[src/rtl/sha256_hk_pkg.sv]
// Shared types and constants for the SHA-256 H/K constant fetch sequencer.
package sha256_hk_pkg;

    typedef enum logic [2:0] {
        ST_IDLE     = 3'd0,
        ST_WAIT_MEM = 3'd1,
        ST_FETCH_H  = 3'd2,
        ST_FETCH_K  = 3'd3,
        ST_FIN      = 3'd4
    } hk_state_e;

    localparam int unsigned H_WORDS = 8;
    localparam int unsigned K_WORDS = 64;

    // Element 0 is H0 and lands in the most significant word.
    localparam logic [0:7][31:0] H_FIPS = {
        32'h6a09e667, 32'hbb67ae85, 32'h3c6ef372, 32'ha54ff53a,
        32'h510e527f, 32'h9b05688c, 32'h1f83d9ab, 32'h5be0cd19
    };
    localparam logic [31:0] K_FIRST = 32'h428a2f98;
    localparam logic [31:0] K_LAST  = 32'hc67178f2;

    function automatic logic [31:0] h_fips_word(input logic [2:0] idx);
        return H_FIPS[idx];
    endfunction

endpackage

[src/rtl/sha256_hk_fetch_if.sv]
// Memory-side and consumer-side signals of the H/K fetch sequencer.
interface sha256_hk_fetch_if;
    logic         start;
    logic         mem_rdy;
    logic         hk_selector;
    logic [2:0]   h_addr;
    logic [5:0]   k_addr;
    logic [31:0]  ram_dr;
    logic [255:0] h_init;
    logic         h_done;
    logic [31:0]  k_t;
    logic [5:0]   k_idx;
    logic         k_valid;
    logic         k_ready;
    logic         busy;
    logic         done;
    logic         err;

    modport slave (
        input  start, mem_rdy, ram_dr, k_ready,
        output hk_selector, h_addr, k_addr, h_init, h_done,
               k_t, k_idx, k_valid, busy, done, err
    );

    modport master (
        output start, mem_rdy, ram_dr, k_ready,
        input  hk_selector, h_addr, k_addr, h_init, h_done,
               k_t, k_idx, k_valid, busy, done, err
    );
endinterface

[src/rtl/sha256_hk_check.sv]
// Compares captured constants against the FIPS 180-4 values; ERR is sticky until reset.
module sha256_hk_check
    import sha256_hk_pkg::*;
(
    input  logic        clk,
    input  logic        rst_n,
    input  logic        h_cap_i,
    input  logic [2:0]  h_idx_i,
    input  logic        k_cap_i,
    input  logic [5:0]  k_idx_i,
    input  logic [31:0] data_i,
    output logic        err_o
);
    logic err_q;
    logic err_d;
    logic mismatch_s;

    // Mismatch detection for the word being captured this cycle
    always_comb begin
        mismatch_s = 1'b0;
        if (h_cap_i) begin
            mismatch_s = (data_i != h_fips_word(h_idx_i));
        end else if (k_cap_i && (k_idx_i == 6'd0)) begin
            mismatch_s = (data_i != K_FIRST);
        end else if (k_cap_i && (k_idx_i == 6'd63)) begin
            mismatch_s = (data_i != K_LAST);
        end else begin
            mismatch_s = 1'b0;
        end
        err_d = err_q | mismatch_s;
    end

    // Sticky error register
    always_ff @(posedge clk or negedge rst_n) begin
        if (!rst_n) begin
            err_q <= 1'b0;
        end else begin
            err_q <= err_d;
        end
    end

    assign err_o = err_q;
endmodule

[src/rtl/sha256_hk_fetch.sv]
// Fetches H0..H7 into a parallel register, then streams K0..K63 over valid/ready.
// Optional constant checking is enabled with the HK_FETCH_CHECK_EN macro.
module sha256_hk_fetch
    import sha256_hk_pkg::*;
(
    input logic              clk,
    input logic              rst_n,
    sha256_hk_fetch_if.slave bus
);
    hk_state_e        state_q, state_d;
    logic             hk_sel_q, hk_sel_d;
    logic [2:0]       h_addr_q, h_addr_d;
    logic [5:0]       k_addr_q, k_addr_d;
    logic [0:7][31:0] h_init_q, h_init_d;
    logic             h_done_q, h_done_d;
    logic [31:0]      k_t_q, k_t_d;
    logic [5:0]       k_idx_q, k_idx_d;
    logic             k_valid_q, k_valid_d;
    logic             k_pend_q, k_pend_d;
    logic             done_q, done_d;

    logic slot_free_s, k_hshk_s, abort_s, enter_h_s, h_cap_s, k_cap_s;

    assign slot_free_s = !k_valid_q || bus.k_ready;
    assign k_hshk_s    = k_valid_q && bus.k_ready;
    assign abort_s     = ((state_q == ST_FETCH_H) || (state_q == ST_FETCH_K)) && !bus.mem_rdy;
    assign enter_h_s   = (state_d == ST_FETCH_H) && (state_q != ST_FETCH_H);
    assign h_cap_s     = (state_q == ST_FETCH_H) && bus.mem_rdy;
    assign k_cap_s     = (state_q == ST_FETCH_K) && bus.mem_rdy && slot_free_s && k_pend_q;

    // State register
    always_ff @(posedge clk or negedge rst_n) begin
        if (!rst_n) begin
            state_q <= ST_IDLE;
        end else begin
            state_q <= state_d;
        end
    end

    // Next-state logic
    always_comb begin
        state_d = state_q;
        case (state_q)
            ST_IDLE, ST_FIN: begin
                if (bus.start) begin
                    state_d = bus.mem_rdy ? ST_FETCH_H : ST_WAIT_MEM;
                end else begin
                    state_d = state_q;
                end
            end
            ST_WAIT_MEM: begin
                if (bus.mem_rdy) begin
                    state_d = ST_FETCH_H;
                end else begin
                    state_d = ST_WAIT_MEM;
                end
            end
            ST_FETCH_H: begin
                if (!bus.mem_rdy) begin
                    state_d = ST_WAIT_MEM;
                end else if (h_addr_q == 3'd7) begin
                    state_d = ST_FETCH_K;
                end else begin
                    state_d = ST_FETCH_H;
                end
            end
            ST_FETCH_K: begin
                if (!bus.mem_rdy) begin
                    state_d = ST_WAIT_MEM;
                end else if (k_hshk_s && (k_idx_q == 6'd63)) begin
                    state_d = ST_FIN;
                end else begin
                    state_d = ST_FETCH_K;
                end
            end
            default: state_d = ST_IDLE;
        endcase
    end

    // Datapath and output next values
    always_comb begin
        hk_sel_d  = hk_sel_q;
        h_addr_d  = h_addr_q;
        k_addr_d  = k_addr_q;
        h_init_d  = h_init_q;
        h_done_d  = h_done_q;
        k_t_d     = k_t_q;
        k_idx_d   = k_idx_q;
        k_valid_d = k_valid_q;
        k_pend_d  = k_pend_q;
        done_d    = done_q;
        if (enter_h_s) begin
            hk_sel_d = 1'b0;
            h_addr_d = 3'd0;
            h_done_d = 1'b0;
            done_d   = 1'b0;
        end else if (abort_s) begin
            k_valid_d = 1'b0;
            k_pend_d  = 1'b0;
            h_done_d  = 1'b0;
            done_d    = 1'b0;
        end else if (h_cap_s) begin
            h_init_d[h_addr_q] = bus.ram_dr;
            h_addr_d           = h_addr_q + 3'd1;
            if (h_addr_q == 3'd7) begin
                h_done_d = 1'b1;
                hk_sel_d = 1'b1;
                k_addr_d = 6'd0;
                k_pend_d = 1'b1;
            end else begin
                h_done_d = 1'b0;
            end
        end else if (k_cap_s) begin
            k_t_d     = bus.ram_dr;
            k_idx_d   = k_addr_q;
            k_valid_d = 1'b1;
            k_addr_d  = k_addr_q + 6'd1;
            k_pend_d  = (k_addr_q != 6'd63);
        end else if ((state_q == ST_FETCH_K) && slot_free_s) begin
            // Only reached once the last word has been captured: the slot drains.
            k_valid_d = 1'b0;
            if (k_hshk_s && (k_idx_q == 6'd63)) begin
                done_d = 1'b1;
            end else begin
                done_d = done_q;
            end
        end else begin
            k_valid_d = k_valid_q;
        end
    end

    // Datapath registers
    always_ff @(posedge clk or negedge rst_n) begin
        if (!rst_n) begin
            hk_sel_q  <= 1'b0;
            h_addr_q  <= 3'd0;
            k_addr_q  <= 6'd0;
            h_init_q  <= '0;
            h_done_q  <= 1'b0;
            k_t_q     <= 32'd0;
            k_idx_q   <= 6'd0;
            k_valid_q <= 1'b0;
            k_pend_q  <= 1'b0;
            done_q    <= 1'b0;
        end else begin
            hk_sel_q  <= hk_sel_d;
            h_addr_q  <= h_addr_d;
            k_addr_q  <= k_addr_d;
            h_init_q  <= h_init_d;
            h_done_q  <= h_done_d;
            k_t_q     <= k_t_d;
            k_idx_q   <= k_idx_d;
            k_valid_q <= k_valid_d;
            k_pend_q  <= k_pend_d;
            done_q    <= done_d;
        end
    end

    assign bus.hk_selector = hk_sel_q;
    assign bus.h_addr      = h_addr_q;
    assign bus.k_addr      = k_addr_q;
    assign bus.h_init      = h_init_q;
    assign bus.h_done      = h_done_q;
    assign bus.k_t         = k_t_q;
    assign bus.k_idx       = k_idx_q;
    assign bus.k_valid     = k_valid_q;
    assign bus.done        = done_q;
    assign bus.busy        = (state_q == ST_WAIT_MEM) || (state_q == ST_FETCH_H) ||
                             (state_q == ST_FETCH_K);

`ifdef HK_FETCH_CHECK_EN
    sha256_hk_check u_check (
        .clk     (clk),
        .rst_n   (rst_n),
        .h_cap_i (h_cap_s),
        .h_idx_i (h_addr_q),
        .k_cap_i (k_cap_s),
        .k_idx_i (k_addr_q),
        .data_i  (bus.ram_dr),
        .err_o   (bus.err)
    );
`else
    assign bus.err = 1'b0;
`endif

endmodule

[src/flat_wrapper.sv]
// flat-port wrapper written by rule: the top's interface ports become plain ports
module sha256_hk_fetch_flat import sha256_hk_pkg::*;
  (clk, rst_n, bus_start, bus_mem_rdy, bus_ram_dr, bus_k_ready, bus_hk_selector, bus_h_addr, bus_k_addr, bus_h_init, bus_h_done, bus_k_t, bus_k_idx, bus_k_valid, bus_busy, bus_done, bus_err);
  sha256_hk_fetch_if bus_i ();
  input logic clk;
  input logic rst_n;
  input wire logic [$bits(bus_i.start)-1:0] bus_start;
  input wire logic [$bits(bus_i.mem_rdy)-1:0] bus_mem_rdy;
  input wire logic [$bits(bus_i.ram_dr)-1:0] bus_ram_dr;
  input wire logic [$bits(bus_i.k_ready)-1:0] bus_k_ready;
  output wire logic [$bits(bus_i.hk_selector)-1:0] bus_hk_selector;
  output wire logic [$bits(bus_i.h_addr)-1:0] bus_h_addr;
  output wire logic [$bits(bus_i.k_addr)-1:0] bus_k_addr;
  output wire logic [$bits(bus_i.h_init)-1:0] bus_h_init;
  output wire logic [$bits(bus_i.h_done)-1:0] bus_h_done;
  output wire logic [$bits(bus_i.k_t)-1:0] bus_k_t;
  output wire logic [$bits(bus_i.k_idx)-1:0] bus_k_idx;
  output wire logic [$bits(bus_i.k_valid)-1:0] bus_k_valid;
  output wire logic [$bits(bus_i.busy)-1:0] bus_busy;
  output wire logic [$bits(bus_i.done)-1:0] bus_done;
  output wire logic [$bits(bus_i.err)-1:0] bus_err;
  assign bus_i.start = bus_start;
  assign bus_i.mem_rdy = bus_mem_rdy;
  assign bus_i.ram_dr = bus_ram_dr;
  assign bus_i.k_ready = bus_k_ready;
  assign bus_hk_selector = bus_i.hk_selector;
  assign bus_h_addr = bus_i.h_addr;
  assign bus_k_addr = bus_i.k_addr;
  assign bus_h_init = bus_i.h_init;
  assign bus_h_done = bus_i.h_done;
  assign bus_k_t = bus_i.k_t;
  assign bus_k_idx = bus_i.k_idx;
  assign bus_k_valid = bus_i.k_valid;
  assign bus_busy = bus_i.busy;
  assign bus_done = bus_i.done;
  assign bus_err = bus_i.err;
  sha256_hk_fetch u_core (.clk(clk), .rst_n(rst_n), .bus(bus_i));
endmodule
[config.mk]
export PLATFORM = ihp-sg13g2
export DESIGN_NAME = sha256_hk_fetch_flat
export DESIGN_NICKNAME = d
export VERILOG_FILES = /design/src/rtl/sha256_hk_pkg.sv /design/src/rtl/sha256_hk_fetch_if.sv /design/src/rtl/sha256_hk_check.sv /design/src/rtl/sha256_hk_fetch.sv /design/src/flat_wrapper.sv
export SDC_FILE = /design/constraint.sdc
export NUM_CORES = 1
export LEC_CHECK = 0
export BUFFER_PORTS_ARGS = -buffer_cell sg13g2_buf_2
export CAP_MARGIN = 0
export CELL_PAD_IN_SITES_DETAIL_PLACEMENT = 1
export CELL_PAD_IN_SITES_GLOBAL_PLACEMENT = 1
export CORE_UTILIZATION = 40
export DETAILED_ROUTE_END_ITERATION = 8
export GPL_TIMING_DRIVEN = 0
export PLACE_DENSITY = 0.82
export RECOVER_POWER = 25
export SLEW_MARGIN = 0
export SYNTH_ARGS = -nofsm -noshare
export SYNTH_HDL_FRONTEND = slang
export SYNTH_SLANG_ARGS = --single-unit
[constraint.sdc]
create_clock -name clk -period 4.3 [get_ports clk]
set_clock_uncertainty 0.15 [all_clocks]
set_input_delay 0.215 -clock clk [delete_from_list [all_inputs] [get_ports clk]]
set_output_delay 0.215 -clock clk [all_outputs]
set_load 0.05 [all_outputs]
==> results of run 1 <==
## worst register-to-register path: stages, from the launching register on
cell and delay, ns:
dfrbpq_1 0.19, buf_8 0.08, nor2b_1 0.29, nand4_1 0.35, nor3_2 0.42, buf_8 0.19
buf_1 0.27, mux2_1 0.23
## final timing paths
check	start	end	slack, ns	depth (start not counted)
max	u_core.state_q[1]	u_core.bus.h_init[202]	2.01	7
min	bus_ram_dr[1]	u_core.bus.h_init[1]	0.01	2
max reg2reg	u_core.state_q[1]	u_core.bus.h_init[202]	2.01	7
min reg2reg	u_core.bus.hk_selector	u_core.bus.hk_selector	0.16	2
max in group asynchronous	rst_n	u_core.bus.h_init[28]	2.63	7
min in group asynchronous	rst_n	u_core.bus.h_init[95]	0.34	3
## area by class of cell
type                       count  area share
sequential                   311       0.541
timing repair buffer         463       0.140
tie                            1    0.000258
buffer                        74      0.0232
clock buffer                  49      0.0719
clock inverter                 1    0.000193
multi-input combinational    385       0.222
inverter                      12     0.00238
## synthesized netlist by cell type (4+ instances only)
| library cell | number | share of area |
|---|---|---|
| nand4_1 | 7 | 0.0034 |
| nor2_1 | 9 | 0.0029 |
| o21ai_1 | 11 | 0.0045 |
| buf_2 | 20 | 0.0082 |
| nand2b_1 | 4 | 0.0016 |
| inv_1 | 11 | 0.0027 |
| a21oi_1 | 8 | 0.0033 |
| mux2_1 | 296 | 0.24 |
| buf_1 | 48 | 0.016 |
| buf_8 | 4 | 0.0042 |
| nor2b_1 | 5 | 0.0020 |
| a221oi_1 | 4 | 0.0026 |
| nand2_1 | 11 | 0.0036 |
| dfrbpq_1 | 311 | 0.69 |
## what timing repair did
item	CTS	global route
hold buffers	33	0
endpoints found under the hold margin	32	0
setup buffers	0	0
## placed cells by master (no fill, tap or decap), types with 6 or more instances in the layout
| cell | instances |
|---|---|
| buf_2 | 170 |
| nand2_1 | 11 |
| buf_8 | 13 |
| nor2b_1 | 6 |
| nor2_1 | 9 |
| buf_1 | 328 |
| o21ai_1 | 11 |
| dfrbpq_1 | 311 |
| dlygate4sd3_1 | 33 |
| inv_1 | 12 |
| buf_16 | 40 |
| mux2_1 | 296 |
| a21oi_1 | 8 |
| nand4_1 | 7 |
## state kept, by name, indices dropped and copies added, names as in the netlist
| register | count |
|---|---|
| u_core.bus.h_init | 256 |
| u_core.bus.k_t | 32 |
| u_core.bus.k_addr | 6 |
| u_core.bus.k_idx | 6 |
| u_core.bus.h_addr | 3 |
| u_core.state_q | 3 |
| u_core.bus.done | 1 |
| u_core.bus.h_done | 1 |
| u_core.bus.hk_selector | 1 |
| u_core.bus.k_valid | 1 |
| u_core.k_pend_q | 1 |
## per-stage QoR
stage / total power [uW] / hold WS (ns) / util / setup TNS, ns / setup WS (ns)
after floorplan: 5440 / 0.162 / - / 0 / 2.71
after global placement: 5940 / 0.143 / 0.462 / -7.39 / -0.104
after detailed placement: 5950 / 0.152 / 0.478 / 0 / 2.10
after CTS: 8310 / 0.0195 / 0.525 / 0 / 2.07
after global routing: 8450 / 0.0208 / 0.520 / 0 / 1.87
final: 8250 / 0.0123 / 0.520 / 0 / 2.01
## metal layers
layer   part of all wire  vias up  wire, um
Metal2              0.53     4183     30700
Metal3              0.45      104     26100
Metal1                 -     4021         -
Metal4             0.016        2       935
Metal5           0.00024        -        14
## kinds of logic (layout without fill, tap and decap cells)
family / after synthesis / in the layout / share of synthesized area
AOI/OAI and AO/OA: 26 / 26 / 0.0119
and+or+nand+nor: 61 / 61 / 0.0267
muxes: 296 / 296 / 0.242
xor gates and xnor gates: 2 / 2 / 0.00131
buffers and inverters: 86 / 599 / 0.0324
other: 1 / 1 / 0.000327
DFF: 311 / 311 / 0.686
## power groups by stage
stage / registers [uW] / clock network [uW] / logic (uW)
floorplan: 5200 / 0 / 242
global placement: 4640 / 0 / 1300
detailed placement: 4610 / 0 / 1340
CTS: 4580 / 2350 / 1370
global route: 4610 / 2470 / 1370
finish: 4580 / 2350 / 1320
==> impl_metrics.tcl, run 1 <==
set metrics [dict create \
    gr-usage-metal4 0.00240 \
    drtAntennaViolNets 0 \
    cts_resized 0 \
    die_w_um 271 \
    critPathTopFamily "simple AND/OR/NAND/NOR gates" \
    drive_above_1_share 0.179 \
    antenna_found_initial 0 \
    p_leak_uw 1.73 \
    clock_latency_ns 0.30 \
    ys.flop_type "dfrbpq_1" \
    power.internal_uw 6320 \
    cp_num_buf_inv 3 \
    track_usage 0.102 \
    pwr-share-seq 0.555 \
    grt_overflow_total 0 \
    p_comb_frac 0.159 \
    cts_buffer_depth 3 \
    crit_type "reg -> reg" \
    worst_pin_slew_ns 0.435 \
    grt_max_degree 9 \
    nFillCells 3225 \
    rsz0062_at_grt "false" \
    cts_tree "built" \
    layout.nets 1333 \
    yosysWarningCount 1 \
    gp_congestion 0.563 \
    irDropWorstVdd_uv 6750 \
    crit_required_ns 4.33 \
    min_period_over_period 0.532 \
    drv_cap 0 \
    synthesis.nets 820 \
    drv_fanout 0 \
    detail_route.wirelength_um 57800 \
    start_kind "register" \
    ys_types 32 \
    syn_area_per_cell_um2 28.4 \
    grt_pass1_wl_um 82800 \
    grt_pass1_vias 9145 \
    areaGrowthSynthToFinish_pct 26.8 \
    port_buffers 311 \
    coreArea_um2 54200 \
    start_util 0.410 \
    busiest_layer "Metal2" \
    synthCells 783 \
    dp_hpwl_um 44300 \
    cts-htree-levels 3 \
    synth-seq-area-share 0.686 \
    first_iter_violations 333 \
    cts_sinks 311 \
    numCtsBuffers 48 \
    outcome "complete, no violations" \
    rows 61 \
    path_cells "buf_8 -> nor2b_1 -> nand4_1 -> nor3_2 -> buf_8 -> buf_1 -> mux2_1" \
    seq_area_um2 15200 \
    pwr-share-clk 0.285 \
    drt-wirelength-per-cell_um 44.6 \
    vias 8310 \
    use_metal3 0.164 \
    io_pins 346 \
    vias_per_cell 6.41 \
    switching_share 0.234 \
    slew_headroom 0.827 \
    placed_area_um2 25900 \
    max_freq_ghz 0.437 \
    period_minus_slack_ns 2.29 \
    grt_use_metal2 0.249 \
    drcViolationCount 0 \
    max_stage_delay_ns 0.42 \
    dieHeight_um 271 \
    clk_pin_slew_ns 0.03 \
    path_max_fanout 8 \
    slew_viol_final 0 \
    multi_input_area_um2 6250 \
    fin_cells 1296 \
    p_sw_uw 1930 \
    cp-end-kind "register" \
    min_path_type "in -> reg" \
    ys_seq_elements 311 \
    final_area_um2 28200 \
    crit_path_frequent_cell "buf_8" \
    root_buffer "buf_8" \
    power_density_nw_per_um2 293 \
    finalHoldViolations 0 \
    synth_area_um2 22200 \
    nWellTaps 0 \
    dr.pass1.iters 4 \
    setup_violations 0 \
    critPathSlowestCell "nor3_2" \
    cp_data_arrival_time_ns 2.32 \
    antenna_cells 0 \
    dp.cells 1213 \
    die-area_um2 73300 \
]
No activity file was read; power rests on OpenSTA's default activity.
==> inputs of run 2 (changes only) <==
- clock period: 4.3 -> 2.34 ns (I/O delays scaled with it)
==> run 2 against run 1 <==
  * Final area up 0.24%
  * Die area unchanged
  * Clock-buffer cell count unchanged
  * Wire length up 0.30%
  * Register-to-register slack worse by 1.9 ns
  * Non-clock buffer count up 4
  * Global-route usage about the same
  * Cell count up 0.31%
  * First-iteration DRC count up 6.3%
  * Worst setup slack worse by 1.9 ns
  * Fmax up 4.3%
  * Combinational power up 83%
  * Critical path type unchanged
  * Largest power group unchanged
==> impl_metrics.tcl, run 2 (same netlist as run 1, synthesis figures left out) <==
set metrics [dict create \
    numCtsBuffers 48 \
    period_minus_slack_ns 2.19 \
    drv_fanout 0 \
    grt_pass1_vias 9190 \
    detail_route.wirelength_um 58000 \
    die_w_um 271 \
    min_period_over_period 0.937 \
    cts_tree "built" \
    track_usage 0.102 \
    drcViolationCount 0 \
    first_iter_violations 354 \
    final_area_um2 28200 \
    layout.nets 1337 \
    irDropWorstVdd_uv 12400 \
    slew_viol_final 0 \
    dpl_worst_slack_ns 0.139 \
    drv_cap 0 \
    setup_slack_ns 0.149 \
    drt-wirelength-per-cell_um 44.6 \
    cts_buffer_depth 3 \
    cts_sinks 311 \
    antenna_cells 0 \
    drtAntennaViolNets 0 \
    slew_headroom 0.826 \
    final_cell_mix "buf_1, dfrbpq_1, mux2_1" \
    die-area_um2 73300 \
    dr.pass1.iters 4 \
    crit_type "reg -> reg" \
    io_pins 346 \
    grt_pass1_wl_um 83100 \
    setup_violations 0 \
    vias 8351 \
    placed_area_um2 25900 \
    crit_required_ns 2.37 \
    gp_congestion 0.563 \
    finalHoldViolations 0 \
    mostFrequentLayoutCell "buf_1" \
    cts-htree-levels 3 \
    port_buffers 311 \
    dp_hpwl_um 44300 \
    root_buffer "buf_8" \
    grt_max_degree 9 \
    areaGrowthSynthToFinish_pct 27.1 \
    max_freq_ghz 0.456 \
    vias_per_cell 6.42 \
    start_util 0.410 \
    p_leak_uw 1.72 \
    dp.cells 1213 \
    cp_data_arrival_time_ns 2.22 \
    power_density_nw_per_um2 537 \
    min_path_type "reg -> reg" \
    nWellTaps 0 \
    coreArea_um2 54200 \
    cp-end-kind "register" \
    fin_cells 1300 \
    dieHeight_um 271 \
    drive_above_1_share 0.178 \
    rows 61 \
    start_kind "register" \
    rsz0062_at_grt "false" \
    clk_pin_slew_ns 0.03 \
    worst_pin_slew_ns 0.435 \
    clock_latency_ns 0.30 \
    largest_reg_flops 256 \
    cts_setup_buffers 0 \
    path_max_fanout 8 \
    outcome "complete, no violations" \
    grt_overflow_total 0 \
    antenna_found_initial 0 \
]
## run 2: layout make-up
| cell class | count | area [um^2] |
|---|---|---|
| clock inverter | 1 | 5.44 |
| inverter | 12 | 67.1 |
| clock buffer | 49 | 2030 |
| fill | 3220 | 26000 |
| sequential | 311 | 15200 |
| tie | 1 | 7.26 |
| multi-input combinational | 385 | 6260 |
| buffer | 74 | 653 |
| timing repair buffer | 467 | 4000 |
## run 2: repair_timing
action	in CTS	in global routing
endpoints found under the hold margin	38	0
hold buffers	37	0
gates resized for setup	0	0
## run 2: path summary, 6_finish.rpt
check,start,end,slack (ns),cells after the start
worst min-delay path,u_core.bus.h_init[221],u_core.bus.h_init[221],0.16,1
worst min register to register,u_core.bus.h_init[221],u_core.bus.h_init[221],0.16,1
min in group asynchronous,rst_n,u_core.bus.h_init[95],0.24,3
worst max register to register,u_core.state_q[0],u_core.bus.h_init[202],0.15,8
worst max-delay path,u_core.state_q[0],u_core.bus.h_init[202],0.15,8
max in group asynchronous,rst_n,u_core.bus.h_init[28],0.77,7
## run 2: where the power goes
| part | switching, uW | total [uW] | internal, uW |
|---|---|---|---|
| Clock | 1570 | 4330 | 2760 |
| Sequential | 264 | 8420 | 8160 |
| Combinational | 1720 | 2420 | 697 |
## run 2: critical path, stage by stage (launching register included)
cell and delay [ns]:
dfrbpq_1 0.16, buf_1 0.11, inv_2 0.05, buf_1 0.18, nand4_1 0.30, nor3_2 0.42
buf_8 0.18, buf_1 0.27, mux2_1 0.23
## run 2: stage by stage
| stage | utilization | TNS [ns] | total power, uW | hold slack [ns] |
|---|---|---|---|---|
| floorplan | - | 0 | 10000 | 0.0640 |
| global placement | 0.462 | -554.11 | 10900 | 0.143 |
| detailed placement | 0.478 | 0 | 10900 | 0.152 |
| CTS | 0.526 | 0 | 15300 | 0.169 |
| global route | 0.521 | 0 | 15500 | 0.168 |
| finish | 0.521 | 0 | 15200 | 0.163 |
## run 2: layer usage
metal | up-vias | wire length, um | global-route usage
Metal4 | 0 | 1400 | 0.00199
Metal3 | 108 | 26200 | 0.164
Metal2 | 4218 | 30400 | 0.250
Metal1 | 4025 | - | -
Metal5 | - | 0 | 0
==> inputs of run 3 (changes only) <==
- SYNTH_HIERARCHICAL: unset -> 1
==> run 3 against run 2 <==
  * Register-to-register slack improved by 0.14 ns
  * Combinational power grew 43%
  * Worst setup slack better by 0.14 ns
  * Clock-buffer cell count unchanged
  * Fmax is 6.6% higher
==> impl_metrics.tcl, run 3 <==
set metrics [dict create \
    start_kind "register" \
    synthesis.nets 810 \
    io_pins 346 \
    cts_sinks 311 \
    largest_reg_flops 256 \
    synth_area_um2 22600 \
    clk_pin_slew_ns 0.03 \
    worst_pin_slew_ns 0.475 \
    dr.pass1.iters 4 \
    synthSimpleGateAreaFrac 0.0269 \
    syn_area_per_cell_um2 29.2 \
    cp-end-kind "register" \
    port_buffers 312 \
    yosys.area.top_type "dfrbpq_1" \
    cts-htree-levels 3 \
    rows 62 \
    rsz0062_at_grt "false" \
    pwr-share-seq 0.533 \
    cp_num_buf_inv 6 \
    drtAntennaViolNets 0 \
    setup_violations 0 \
    cts_tree "built" \
    die-area_um2 74300 \
    vias 8165 \
    synth.area.top_cells "dfrbpq_1, mux2_1, buf_4" \
    critPathSlowestCell "buf_1" \
    root_buffer "buf_8" \
    grt_pass1_wl_um 83300 \
    power_density_nw_per_um2 577 \
    synth-seq-area-share 0.674 \
    dieHeight_um 273 \
    whs_ns 0.147 \
    setup_tns_ns 0 \
    power_uw 16600 \
    path_max_fanout 8 \
    final_area_um2 28800 \
    min_period_over_period 0.879 \
    drcViolationCount 0 \
    areaGrowthSynthToFinish_pct 27.6 \
    max_stage_delay_ns 0.28 \
    clock_latency_ns 0.31 \
    synth.most_common_cell "dfrbpq_1" \
    antenna_found_initial 0 \
    synth_xor_area_frac 0.00193 \
    p_comb_frac 0.208 \
    dp.cells 1204 \
    path_cells "nand2b_1 -> buf_2 -> buf_1 -> or3_1 -> buf_2 -> buf_1 -> buf_2 -> buf_1 -> mux2_1" \
    yosysWarningCount 4 \
    synth_commonest_cells "dfrbpq_1, mux2_1, buf_4, buf_2, buf_8" \
    antenna_cells 0 \
    grt_max_degree 9 \
    detail_route.wirelength_um 59400 \
    drv_fanout 0 \
    cts_buffer_depth 3 \
    min_path_type "reg -> reg" \
    critPathTopFamily "buffers and inverters" \
    synth_comb_area_leader "multiplexers" \
    grt_overflow_total 0 \
    gp_congestion 0.554 \
    synth-compound-area-share 0.00971 \
    cp_data_arrival_time_ns 2.09 \
    dp_hpwl_um 45400 \
    first_iter_violations 318 \
    synthCells 773 \
    mostFrequentLayoutCell "dfrbpq_1" \
    irDropWorstVdd_uv 5660 \
    power.internal_uw 12400 \
    cts_resized 0 \
    ys.flop_type "dfrbpq_1" \
    crit_required_ns 2.38 \
    outcome "complete, no violations" \
    fin_cells 1290 \
    start_util 0.407 \
    finalHoldViolations 0 \
    final_cell_mix "dfrbpq_1, mux2_1, buf_2" \
    die_w_um 273 \
    slew_viol_final 0 \
    period_minus_slack_ns 2.06 \
    drv_cap 0 \
    track_usage 0.102 \
    ys_types 32 \
    cts_setup_buffers 0 \
    max_freq_ghz 0.486 \
    grt_pass1_vias 9063 \
    placed_area_um2 26300 \
    drive_above_1_share 0.309 \
    synth_top_area_frac 0.674 \
    slew_headroom 0.811 \
    layout.nets 1327 \
    p_sw_uw 4270 \
    nWellTaps 0 \
    p_leak_uw 1.80 \
    vias_per_cell 6.33 \
    switching_share 0.256 \
    pwr-share-clk 0.260 \
    drt-wirelength-per-cell_um 46.1 \
    crit_type "reg -> reg" \
    coreArea_um2 55600 \
    synth.area.mux_share 0.237 \
    ys_seq_elements 311 \
    numCtsBuffers 48 \
]
[run 3: cell count changes after synthesis, moves of 6 or more]
cell and change:
buf_1 -43, buf_8 +11, buf_4 +36, nand3_1 +6, mux2_2 +8, inv_1 -6, mux2_1 -10
[run 3: layer usage]
metal   routed length [um]  share of wire  up-vias  GRT usage
Metal5                   0              0        -          0
Metal4                 621          0.010        0    0.00127
Metal1                   -              -     4013          -
Metal3               26800           0.45       75      0.164
Metal2               32000           0.54     4077      0.250
[run 3: through the flow]
stage          worst slack (ns)   util
2_1_floorplan             0.910      -
3_3_place_gp              -1.91  0.457
3_5_place_dp              0.251  0.473
4_1_cts                   0.236  0.520
5_1_grt                   0.125  0.519
6_report                  0.284  0.519
[run 3: kinds of logic (layout without fill, tap and decap cells)]
logic type                count (synthesis)  count (layout)
AOI/OAI and AO/OA                        23              23
xor gates and xnor gates                  3               3
buffers and inverters                    81             598
DFF                                     311             311
muxes                                   294             294
other                                     1               1
and+or+nand+nor                          60              60
[run 3: area by class of cell]
type / count / area [um^2]
multi-input combinational: 380 / 6220
clock inverter: 1 / 5.44
fill: 3258 / 26800
buffer: 74 / 1090
timing repair buffer: 467 / 4190
clock buffer: 49 / 2030
inverter: 7 / 41.7
tie: 1 / 7.26
sequential: 311 / 15200
[run 3: final timing paths]
kind                                        startpoint                endpoint  slack [ns]  depth (start not counted)
worst max-delay path                 u_core/state_q[2]   u_core/bus.h_init[23]        0.28                          9
worst min-delay path            u_core/bus.hk_selector  u_core/bus.hk_selector        0.15                          2
worst max register to register       u_core/state_q[2]   u_core/bus.h_init[23]        0.28                          9
worst min register to register  u_core/bus.hk_selector  u_core/bus.hk_selector        0.15                          2
max in group asynchronous                        rst_n   u_core/bus.h_init[89]        0.99                          6
min in group asynchronous                        rst_n  u_core/bus.h_init[148]        0.26                          3
[run 3: worst min-delay path: cells and delay by family (launching register included)]
kind,cells,cell delay [ns]
AO/OA/AOI/OAI,1,0.05
buffers and inverters,1,0.03
flip-flops,1,0.18
[run 3: repair_timing]
item                                    CTS  global route
endpoints found under the hold margin    38             0
endpoints found under the setup margin    0             0
hold buffers                             36             0
[run 3: power by group through the flow]
| stage | Clock [uW] | Combinational, uW | Sequential (uW) |
|---|---|---|---|
| 2_1_floorplan | 0 | 772 | 10300 |
| 3_3_place_gp | 0 | 3340 | 8950 |
| 3_5_place_dp | 0 | 3450 | 8900 |
| 4_1_cts | 4330 | 3500 | 8860 |
| 5_1_grt | 4520 | 3600 | 8930 |
| 6_report | 4320 | 3450 | 8860 |
